<file path="config.mk">
export PLATFORM = asap7
export DESIGN_NAME = fp_arith_unit_flat
export DESIGN_NICKNAME = d
export VERILOG_FILES = /design/src/rtl/fp_pkg.sv /design/src/rtl/fp_arith_unit_if.sv /design/src/rtl/fp_normalize_round.sv /design/src/rtl/fp_arith_unit.sv /design/src/flat_wrapper.sv
export SDC_FILE = /design/constraint.sdc
export NUM_CORES = 2
export LEC_CHECK = 0
export ABC_CLOCK_PERIOD_IN_PS = 2010
export BUFFER_PORTS_ARGS = -buffer_cell BUFx2_ASAP7_75t_R
export CAP_MARGIN = 20
export CORE_MARGIN = 1
export CORE_UTILIZATION = 35
export CORNER = WC
export CTS_CLUSTER_SIZE = 28
export DETAILED_ROUTE_END_ITERATION = 12
export HOLD_SLACK_MARGIN = 2.0
export PLACE_DENSITY_LB_ADDON = 0.3
export SLEW_MARGIN = 0
export SYNTH_ARGS = -nofsm -noshare
export SYNTH_HDL_FRONTEND = slang
export SYNTH_HIERARCHICAL = 1
export SYNTH_MINIMUM_KEEP_SIZE = 0
export SYNTH_SLANG_ARGS = --single-unit
</file>
<file path="constraint.sdc">
# times in ps, capacitances in fF
create_clock -name clk -period 2010 [get_ports clk]
set_input_delay 100.5 -clock clk [delete_from_list [all_inputs] [get_ports clk]]
set_output_delay 100.5 -clock clk [all_outputs]
set_load 2 [all_outputs]
</file>
<file path="src/rtl/fp_pkg.sv">
// Shared encodings and helpers for the parametrised floating-point arithmetic unit.
package fp_pkg;

    typedef enum logic [1:0] {
        OP_ADD = 2'd0,
        OP_SUB = 2'd1,
        OP_MUL = 2'd2,
        OP_RSV = 2'd3
    } fp_op_e;

    typedef enum logic [2:0] {
        S_IDLE   = 3'd0,
        S_UNPACK = 3'd1,
        S_EXEC   = 3'd2,
        S_NORM   = 3'd3,
        S_DONE   = 3'd4
    } fp_state_e;

    localparam int FLAG_UNF = 0;
    localparam int FLAG_OVF = 1;
    localparam int FLAG_INV = 2;
    localparam int FLAG_W   = 3;

    function automatic int fp_bias(input int exp_w);
        return (1 << (exp_w - 1)) - 1;
    endfunction

    // Canonical quiet NaN, right-aligned in 64 bits; callers truncate to their word width.
    function automatic logic [63:0] fp_qnan(input int exp_w, input int man_w);
        return (((64'd1 << exp_w) - 64'd1) << man_w) | (64'd1 << (man_w - 1));
    endfunction

endpackage

</file>
<file path="src/rtl/fp_arith_unit_if.sv">
// Operand/result handshake bundle between the register file, the FP unit and writeback.
interface fp_arith_unit_if #(
    parameter int W = 32
);
    logic         in_valid;
    logic         in_ready;
    logic [1:0]   op;
    logic [W-1:0] a;
    logic [W-1:0] b;
    logic         out_valid;
    logic         out_ready;
    logic [W-1:0] result;
    logic [2:0]   flags;

    modport master (
        output in_valid, op, a, b, out_ready,
        input  in_ready, out_valid, result, flags
    );

    modport slave (
        input  in_valid, op, a, b, out_ready,
        output in_ready, out_valid, result, flags
    );
endinterface

</file>
<file path="src/rtl/fp_normalize_round.sv">
// Combinational normalise + round-to-nearest-even + overflow/underflow packing.
// man_i carries two integer bits at the top: value = man_i * 2^(exp_i - bias - (NW-2)).
module fp_normalize_round #(
    parameter int EXP_W = 8,
    parameter int MAN_W = 23,
    localparam int W  = EXP_W + MAN_W + 1,
    localparam int NW = 2 * (MAN_W + 1),
    localparam int EW = EXP_W + 3
) (
    input  logic                 sign_i,
    input  logic signed [EW-1:0] exp_i,
    input  logic [NW-1:0]        man_i,
    output logic [W-1:0]         result_o,
    output logic                 ovf_o,
    output logic                 unf_o
);
    localparam logic signed [EW-1:0] EMAX = EW'((1 << EXP_W) - 1);

    logic [EW-1:0]        lz;
    logic [NW-1:0]        shifted;
    logic signed [EW-1:0] e_n, e_f;
    logic [MAN_W-1:0]     frac;
    logic                 g, r, s, rup, carry;
    logic [MAN_W:0]       rnd;

    always_comb begin
        lz = '0;
        for (int i = 0; i < NW; i++) begin
            if (man_i[i]) lz = EW'(NW - 1 - i);
        end
    end

    always_comb begin
        shifted = man_i << lz;
        e_n     = exp_i - $signed(lz) + $signed(EW'(1));
        frac    = shifted[NW-2 -: MAN_W];
        g       = shifted[NW-2-MAN_W];
        r       = shifted[NW-3-MAN_W];
        s       = |shifted[NW-4-MAN_W:0];
        rup     = g & (r | s | frac[0]);
        rnd     = {1'b0, frac} + {{MAN_W{1'b0}}, rup};
        carry   = rnd[MAN_W];
        // A rounding carry leaves the fraction at zero and bumps the exponent.
        e_f     = e_n + $signed({{(EW-1){1'b0}}, carry});

        result_o = {sign_i, e_f[EXP_W-1:0], rnd[MAN_W-1:0]};
        ovf_o    = 1'b0;
        unf_o    = 1'b0;
        if (!shifted[NW-1]) begin
            result_o = '0;
        end else if (e_n[EW-1] || e_n == '0) begin
            result_o = {sign_i, {(W-1){1'b0}}};
            unf_o    = 1'b1;
        end else if (e_f >= EMAX) begin
            result_o = {sign_i, {EXP_W{1'b1}}, {MAN_W{1'b0}}};
            ovf_o    = 1'b1;
        end
    end
endmodule

</file>
<file path="src/rtl/fp_arith_unit.sv">
// Multi-cycle FP add/sub/mul: IDLE -> UNPACK -> EXEC -> NORM -> DONE, one op in flight.
module fp_arith_unit
    import fp_pkg::*;
#(
    parameter int EXP_W = 8,
    parameter int MAN_W = 23,
    localparam int W = EXP_W + MAN_W + 1
) (
    input  logic           clk,
    input  logic           rst,
    fp_arith_unit_if.slave bus
);
    localparam int M    = MAN_W + 1;
    localparam int XW   = M + 3;
    localparam int NW   = 2 * M;
    localparam int EW   = EXP_W + 3;
    localparam int BIAS = fp_bias(EXP_W);
    localparam logic [W-1:0] QNAN = W'(fp_qnan(EXP_W, MAN_W));

    fp_state_e         state_q, state_d;
    logic [W-1:0]      result_q, result_d;
    logic [FLAG_W-1:0] flags_q, flags_d;
    logic              in_ready_d, out_valid_d, accept;

    fp_op_e            op_q;
    logic [W-1:0]      a_q, b_q;

    logic [EXP_W-1:0]  ea_d, eb_d, ea_q, eb_q;
    logic [MAN_W-1:0]  fa_d, fb_d;
    logic [M-1:0]      ma_q, mb_q;
    logic              sa_q, sb_q, sb_d, mul_q;
    logic              za_q, zb_q, ia_q, ib_q, na_q, nb_q;

    logic                 n_sign_d, n_sign_q;
    logic signed [EW-1:0] n_exp_d, n_exp_q;
    logic [NW-1:0]        n_man_d, n_man_q;
    logic                 spec_d, spec_q, spec_inv_d, spec_inv_q;
    logic [W-1:0]         spec_res_d, spec_res_q;

    logic                 swap, sL, sS, eff_sub;
    logic [EXP_W-1:0]     eL, eS, diff;
    logic [M-1:0]         mL, mS;
    logic [XW-1:0]        extL, extS, alS;
    logic [XW:0]          sum;
    logic [NW-1:0]        prod;

    logic [W-1:0]         nr_res;
    logic                 nr_ovf, nr_unf;

    always_ff @(posedge clk) begin
        if (rst) begin
            state_q  <= S_IDLE;
            result_q <= '0;
            flags_q  <= '0;
        end else begin
            state_q <= state_d;
            if (state_q == S_NORM) begin
                result_q <= result_d;
                flags_q  <= flags_d;
            end
        end
    end

    always_comb begin
        state_d     = state_q;
        in_ready_d  = 1'b0;
        out_valid_d = 1'b0;
        case (state_q)
            S_IDLE: begin
                in_ready_d = 1'b1;
                if (bus.in_valid) state_d = S_UNPACK;
            end
            S_UNPACK: state_d = S_EXEC;
            S_EXEC:   state_d = S_NORM;
            S_NORM:   state_d = S_DONE;
            S_DONE: begin
                out_valid_d = 1'b1;
                if (bus.out_ready) state_d = S_IDLE;
            end
            default:  state_d = S_IDLE;
        endcase
    end

    assign accept        = bus.in_valid && (state_q == S_IDLE);
    assign bus.in_ready  = in_ready_d;
    assign bus.out_valid = out_valid_d;
    assign bus.result    = result_q;
    assign bus.flags     = flags_q;

    always_comb begin
        ea_d = a_q[W-2:MAN_W];
        eb_d = b_q[W-2:MAN_W];
        fa_d = a_q[MAN_W-1:0];
        fb_d = b_q[MAN_W-1:0];
        sb_d = b_q[W-1] ^ (op_q == OP_SUB);
    end

    // Alignment and mantissa arithmetic; special operands override below.
    always_comb begin
        swap    = {ea_q, ma_q} < {eb_q, mb_q};
        eL      = swap ? eb_q : ea_q;
        eS      = swap ? ea_q : eb_q;
        mL      = swap ? mb_q : ma_q;
        mS      = swap ? ma_q : mb_q;
        sL      = swap ? sb_q : sa_q;
        sS      = swap ? sa_q : sb_q;
        eff_sub = sL ^ sS;
        diff    = eL - eS;
        extL    = {mL, 3'b000};
        extS    = {mS, 3'b000};
        if ({{(32-EXP_W){1'b0}}, diff} > 32'(MAN_W + 3))
            alS = {{(XW-1){1'b0}}, |mS};
        else
            alS = (extS >> diff) | {{(XW-1){1'b0}}, |(extS & ~({XW{1'b1}} << diff))};
        sum  = eff_sub ? ({1'b0, extL} - {1'b0, alS}) : ({1'b0, extL} + {1'b0, alS});
        prod = NW'(ma_q) * NW'(mb_q);

        if (mul_q) begin
            n_sign_d = sa_q ^ sb_q;
            n_exp_d  = $signed({{(EW-EXP_W){1'b0}}, ea_q}) + $signed({{(EW-EXP_W){1'b0}}, eb_q})
                     - $signed(EW'(BIAS));
            n_man_d  = prod;
        end else begin
            n_sign_d = sL;
            n_exp_d  = $signed({{(EW-EXP_W){1'b0}}, eL});
            n_man_d  = {sum, {(NW-XW-1){1'b0}}};
        end

        spec_d     = 1'b1;
        spec_inv_d = 1'b0;
        spec_res_d = QNAN;
        if (na_q || nb_q) begin
            spec_inv_d = 1'b1;
        end else if (mul_q) begin
            if ((ia_q && zb_q) || (ib_q && za_q)) spec_inv_d = 1'b1;
            else if (ia_q || ib_q) spec_res_d = {sa_q ^ sb_q, {EXP_W{1'b1}}, {MAN_W{1'b0}}};
            else if (za_q || zb_q) spec_res_d = {sa_q ^ sb_q, {(W-1){1'b0}}};
            else spec_d = 1'b0;
        end else begin
            if (ia_q && ib_q && (sa_q != sb_q)) spec_inv_d = 1'b1;
            else if (ia_q) spec_res_d = {sa_q, {EXP_W{1'b1}}, {MAN_W{1'b0}}};
            else if (ib_q) spec_res_d = {sb_q, {EXP_W{1'b1}}, {MAN_W{1'b0}}};
            else if (za_q && zb_q) spec_res_d = {sa_q & sb_q, {(W-1){1'b0}}};
            else spec_d = 1'b0;
        end
    end

    always_ff @(posedge clk) begin
        if (accept) begin
            op_q <= fp_op_e'(bus.op);
            a_q  <= bus.a;
            b_q  <= bus.b;
        end
        if (state_q == S_UNPACK) begin
            sa_q  <= a_q[W-1];
            sb_q  <= sb_d;
            ea_q  <= ea_d;
            eb_q  <= eb_d;
            ma_q  <= (ea_d == '0) ? '0 : {1'b1, fa_d};
            mb_q  <= (eb_d == '0) ? '0 : {1'b1, fb_d};
            za_q  <= (ea_d == '0);
            zb_q  <= (eb_d == '0);
            ia_q  <= (&ea_d) && (fa_d == '0);
            ib_q  <= (&eb_d) && (fb_d == '0);
            na_q  <= (&ea_d) && (|fa_d);
            nb_q  <= (&eb_d) && (|fb_d);
            mul_q <= (op_q == OP_MUL);
        end
        if (state_q == S_EXEC) begin
            n_sign_q   <= n_sign_d;
            n_exp_q    <= n_exp_d;
            n_man_q    <= n_man_d;
            spec_q     <= spec_d;
            spec_inv_q <= spec_inv_d;
            spec_res_q <= spec_res_d;
        end
    end

    fp_normalize_round #(
        .EXP_W (EXP_W),
        .MAN_W (MAN_W)
    ) u_norm (
        .sign_i   (n_sign_q),
        .exp_i    (n_exp_q),
        .man_i    (n_man_q),
        .result_o (nr_res),
        .ovf_o    (nr_ovf),
        .unf_o    (nr_unf)
    );

    always_comb begin
        flags_d = '0;
        if (spec_q) begin
            result_d          = spec_res_q;
            flags_d[FLAG_INV] = spec_inv_q;
        end else begin
            result_d          = nr_res;
            flags_d[FLAG_OVF] = nr_ovf;
            flags_d[FLAG_UNF] = nr_unf;
        end
    end
endmodule

</file>
<file path="src/flat_wrapper.sv">
// flat-port wrapper written by rule: the top's interface ports become plain ports
module fp_arith_unit_flat import fp_pkg::*;
#(
    parameter int EXP_W = 8,
    parameter int MAN_W = 23,
    localparam int W = EXP_W + MAN_W + 1
)
  (clk, rst, bus_in_valid, bus_op, bus_a, bus_b, bus_out_ready, bus_in_ready, bus_out_valid, bus_result, bus_flags);
  fp_arith_unit_if #(.W(32)) bus_i ();
  input  logic clk;
  input  logic rst;
  input wire logic [$bits(bus_i.in_valid)-1:0] bus_in_valid;
  input wire logic [$bits(bus_i.op)-1:0] bus_op;
  input wire logic [$bits(bus_i.a)-1:0] bus_a;
  input wire logic [$bits(bus_i.b)-1:0] bus_b;
  input wire logic [$bits(bus_i.out_ready)-1:0] bus_out_ready;
  output wire logic [$bits(bus_i.in_ready)-1:0] bus_in_ready;
  output wire logic [$bits(bus_i.out_valid)-1:0] bus_out_valid;
  output wire logic [$bits(bus_i.result)-1:0] bus_result;
  output wire logic [$bits(bus_i.flags)-1:0] bus_flags;
  assign bus_i.in_valid = bus_in_valid;
  assign bus_i.op = bus_op;
  assign bus_i.a = bus_a;
  assign bus_i.b = bus_b;
  assign bus_i.out_ready = bus_out_ready;
  assign bus_in_ready = bus_i.in_ready;
  assign bus_out_valid = bus_i.out_valid;
  assign bus_result = bus_i.result;
  assign bus_flags = bus_i.flags;
  fp_arith_unit #(.EXP_W(EXP_W), .MAN_W(MAN_W)) u_core (.clk(clk), .rst(rst), .bus(bus_i));
endmodule
</file>
==> flow_metrics.env <==
export IMPL_gp_congestion=0.626
export IMPL_drtAntennaViolNets=0
export IMPL_first_iter_violations=1550
export IMPL_drc=0
export IMPL_rr_endpoint="u_core/n_man_q[46]"
export IMPL_final_cell_mix="INVx1, NOR2x1, FAx1, AO21x1, AND2x2"
export IMPL_fin_setup_tns_ps=0
export IMPL_htree_levels=1
export IMPL_die_w_um=45.1
export IMPL_mappedNetlistNets=6422
export IMPL_crit_fanout=13
export IMPL_tightest_slew_ps=328
export IMPL_synthAdderAreaFrac=0.165
export IMPL_drive_gt1_frac=0.303
export IMPL_worstPathRequired_ps=2093
export IMPL_vias=51400
export IMPL_critPathKind="reg -> reg"
export IMPL_slew_headroom=-0.0235
export IMPL_core_mm2=0.00185
export IMPL_layout_nets=6251
export IMPL_outcome="finished with violations"
export IMPL_wl_per_cell_um=3.01
export IMPL_clkTransAtPathRegs_ps=24
export IMPL_grt_ovfl_total=0
export IMPL_grt_start_max_net_pins=74
export IMPL_crit_family="compound AO/OA/AOI/OAI gates"
export IMPL_num_rows=159
export IMPL_slew_viol_final=4
export IMPL_cp_end_kind="flip-flop"
export IMPL_start_util=0.351
export IMPL_synth_compound_area_frac=0.241
export IMPL_critPathArrivalTime_ps=2033
export IMPL_ys_warnings_count=34
export IMPL_wirelength_mm=18.4
export IMPL_finClkSkew_ps=14.4
export IMPL_yosys_area_share_simple=0.288
export IMPL_cp_startpoint="u_core/mb_q[0]"
export IMPL_avgSynthCellArea_um2=0.110
export IMPL_period_minus_slack_ps=1950
export IMPL_clock_root_buffer="BUFx16f"
export IMPL_netlist_area_um2=649
export IMPL_cts_buffer_depth=3
export IMPL_n_antenna_cell=0
export IMPL_area_delta_synth_final_pct=1.08
export IMPL_synth_xor_area_frac=0.0795
export IMPL_dr_pass1_iters=5
export IMPL_cts_sinks=241
export IMPL_synth_cells=5882
export IMPL_portBuffers=106
export IMPL_die_y_um=45.1
export IMPL_io_pins=107
export IMPL_holdCritPathClass="in -> reg"
export IMPL_ys_top_cells_by_area="FAx1, DFFHQNx1, NOR2x1, INVx1, XNOR2x2"
export IMPL_dieArea_mm2=0.00203
export IMPL_yosysTopAreaCellShare=0.148
export IMPL_rr_startpoint="u_core/mb_q[0]"
export IMPL_critical_path_most_common_cell="FAx1"
export IMPL_cp_endpoint="u_core/n_man_q[46]"
export IMPL_cts_resized=0
export IMPL_post_route_period_util=0.970
export IMPL_path_depth=34
export IMPL_cts_buffers=17
export IMPL_finish_utilization=0.355
export IMPL_fmax_mhz=513
export IMPL_yosys_area_top_type="FAx1"
export IMPL_violations="max-slew violations"
export IMPL_dp_hpwl_mm=14.8
export IMPL_synth_top_flop_cell="DFFHQNx1"
export IMPL_async_reset_ff_frac=0
export IMPL_nFillCells=9100
export IMPL_start_kind="flip-flop"
export IMPL_reg2reg_setup_slack_ps=60
export IMPL_cts_tree="done"
export IMPL_worstPathBufferInverterCount=5
export IMPL_rsz0062_at_grt="no"
export IMPL_grt_usage=0.105
export IMPL_crit_path_max_incr_delay_ps=166
export IMPL_setup_viol=0
export IMPL_synth_seq_area_share=0.108
export IMPL_mostFrequentLayoutCell="INVx1"
export IMPL_hold_viol=0
export IMPL_insertion_delay_ps=114
export IMPL_vias_per_cell=8.40
export IMPL_grt_pass1_wl_mm=27.1
export IMPL_synth_cell_types=57
export IMPL_ff2ff_path_depth=34
export IMPL_ys_ff_latch=241
export IMPL_synth_comb_area_leader="simple AND/OR/NAND/NOR gates"
export IMPL_grt_pass1_vias=45390
export IMPL_drv_cap=0
export IMPL_crit_path_top_delay_cell="FAx1"
## through the flow
stage	cell area, um^2	setup WS, ps	std cells	hold slack (ps)
detailed placement	647	58.1	6080	78.1
CTS	656	60.0	6113	2.29
global placement	647	68.5	6080	76.9
global route	656	0.445	6119	8.32
floorplan	649	40.3	5882	73.2
finish	656	60.2	6119	18.4
## kinds of logic after synthesis
family / after synthesis
XOR/XNOR: 322
buffers and inverters: 1434
adder cells (fa/ha/maj): 553
flip-flops: 241
AO/OA/AOI/OAI: 1294
AND/OR/NAND/NOR: 2038
## sequential cells by signal, indices dropped and copies added, names as in the netlist, 2 cells and up
name and count:
u_core/op_q 2, u_core/mb_q 24, u_core/eb_q 8, u_core/bus.result 32, u_core/b_q 32, u_core/spec_res_q 3
u_core/ea_q 8, u_core/n_man_q 48, u_core/n_exp_q 10, u_core/state_q 3, u_core/a_q 32, u_core/bus.flags 3
u_core/ma_q 24
## how the worst min path moves through the flow
stage / startpoint / end / slack, ps / cells after the start
CTS: bus_a[27] / u_core/a_q[27] / 2 / 2
detailed placement: u_core/n_man_q[7] / u_core/n_man_q[7] / 78 / 1
global route: bus_b[28] / u_core/b_q[28] / 8 / 2
finish: bus_b[12] / u_core/b_q[12] / 18 / 2
global placement: u_core/n_man_q[7] / u_core/n_man_q[7] / 77 / 1
floorplan: u_core/nb_q / u_core/nb_q / 73 / 1
## synthesized netlist by cell type (102+ instances only)
| library cell | number |
|---|---|
| AND2x2 | 267 |
| OA21x2 | 217 |
| BUFx2 | 389 |
| OR3x1 | 192 |
| NAND2x1 | 172 |
| AO21x1 | 354 |
| INVx1 | 1002 |
| FAx1 | 470 |
| DFFHQNx1 | 241 |
| OA211x2 | 148 |
| OR4x1 | 102 |
| OR2x2 | 222 |
| XNOR2x2 | 221 |
| AND3x1 | 213 |
| NOR2x1 | 681 |
## area by class of cell
type	instances	area, um^2	area share
clock buffer	22	7.99	0.0122
multi-input combinational	4207	502	0.765
inverter	1007	44.2	0.0673
sequential	241	71.0	0.108
tap	398	11.6	0.0177
clock inverter	7	0.948	0.00144
timing repair buffer	237	18.7	0.0286
## timing repair
item	in CTS	in global routing
setup buffers	0	6
hold buffers	4	0
endpoints found under the hold margin	4	0
endpoints found under the setup margin	0	2
## worst register-to-register path: cells and delay by family, from the launching register on
family,cells,stage delay (ps)
adders and majority gates,8,648
AOI/OAI and AO/OA,15,664
DFF,1,142
buffers and inverters,5,192
xor gates and xnor gates,2,130
and+or+nand+nor,4,152
## routing by layer
layer  vias up  global-route usage  wire length (um)  share of wire
M1       18137                   -                 -              -
M2       29265               0.254              6910           0.38
M3        3714               0.215              8970           0.49
M4         274              0.0295              2180           0.12
M5           8              0.0116               336          0.018
M6           2                   0                 5        0.00027
M7           -            0.000189                 3        0.00016
Power is left out: the tool's default activity adds up to more than one toggle a clock period on the data nets, which glitch-free logic cannot reach.
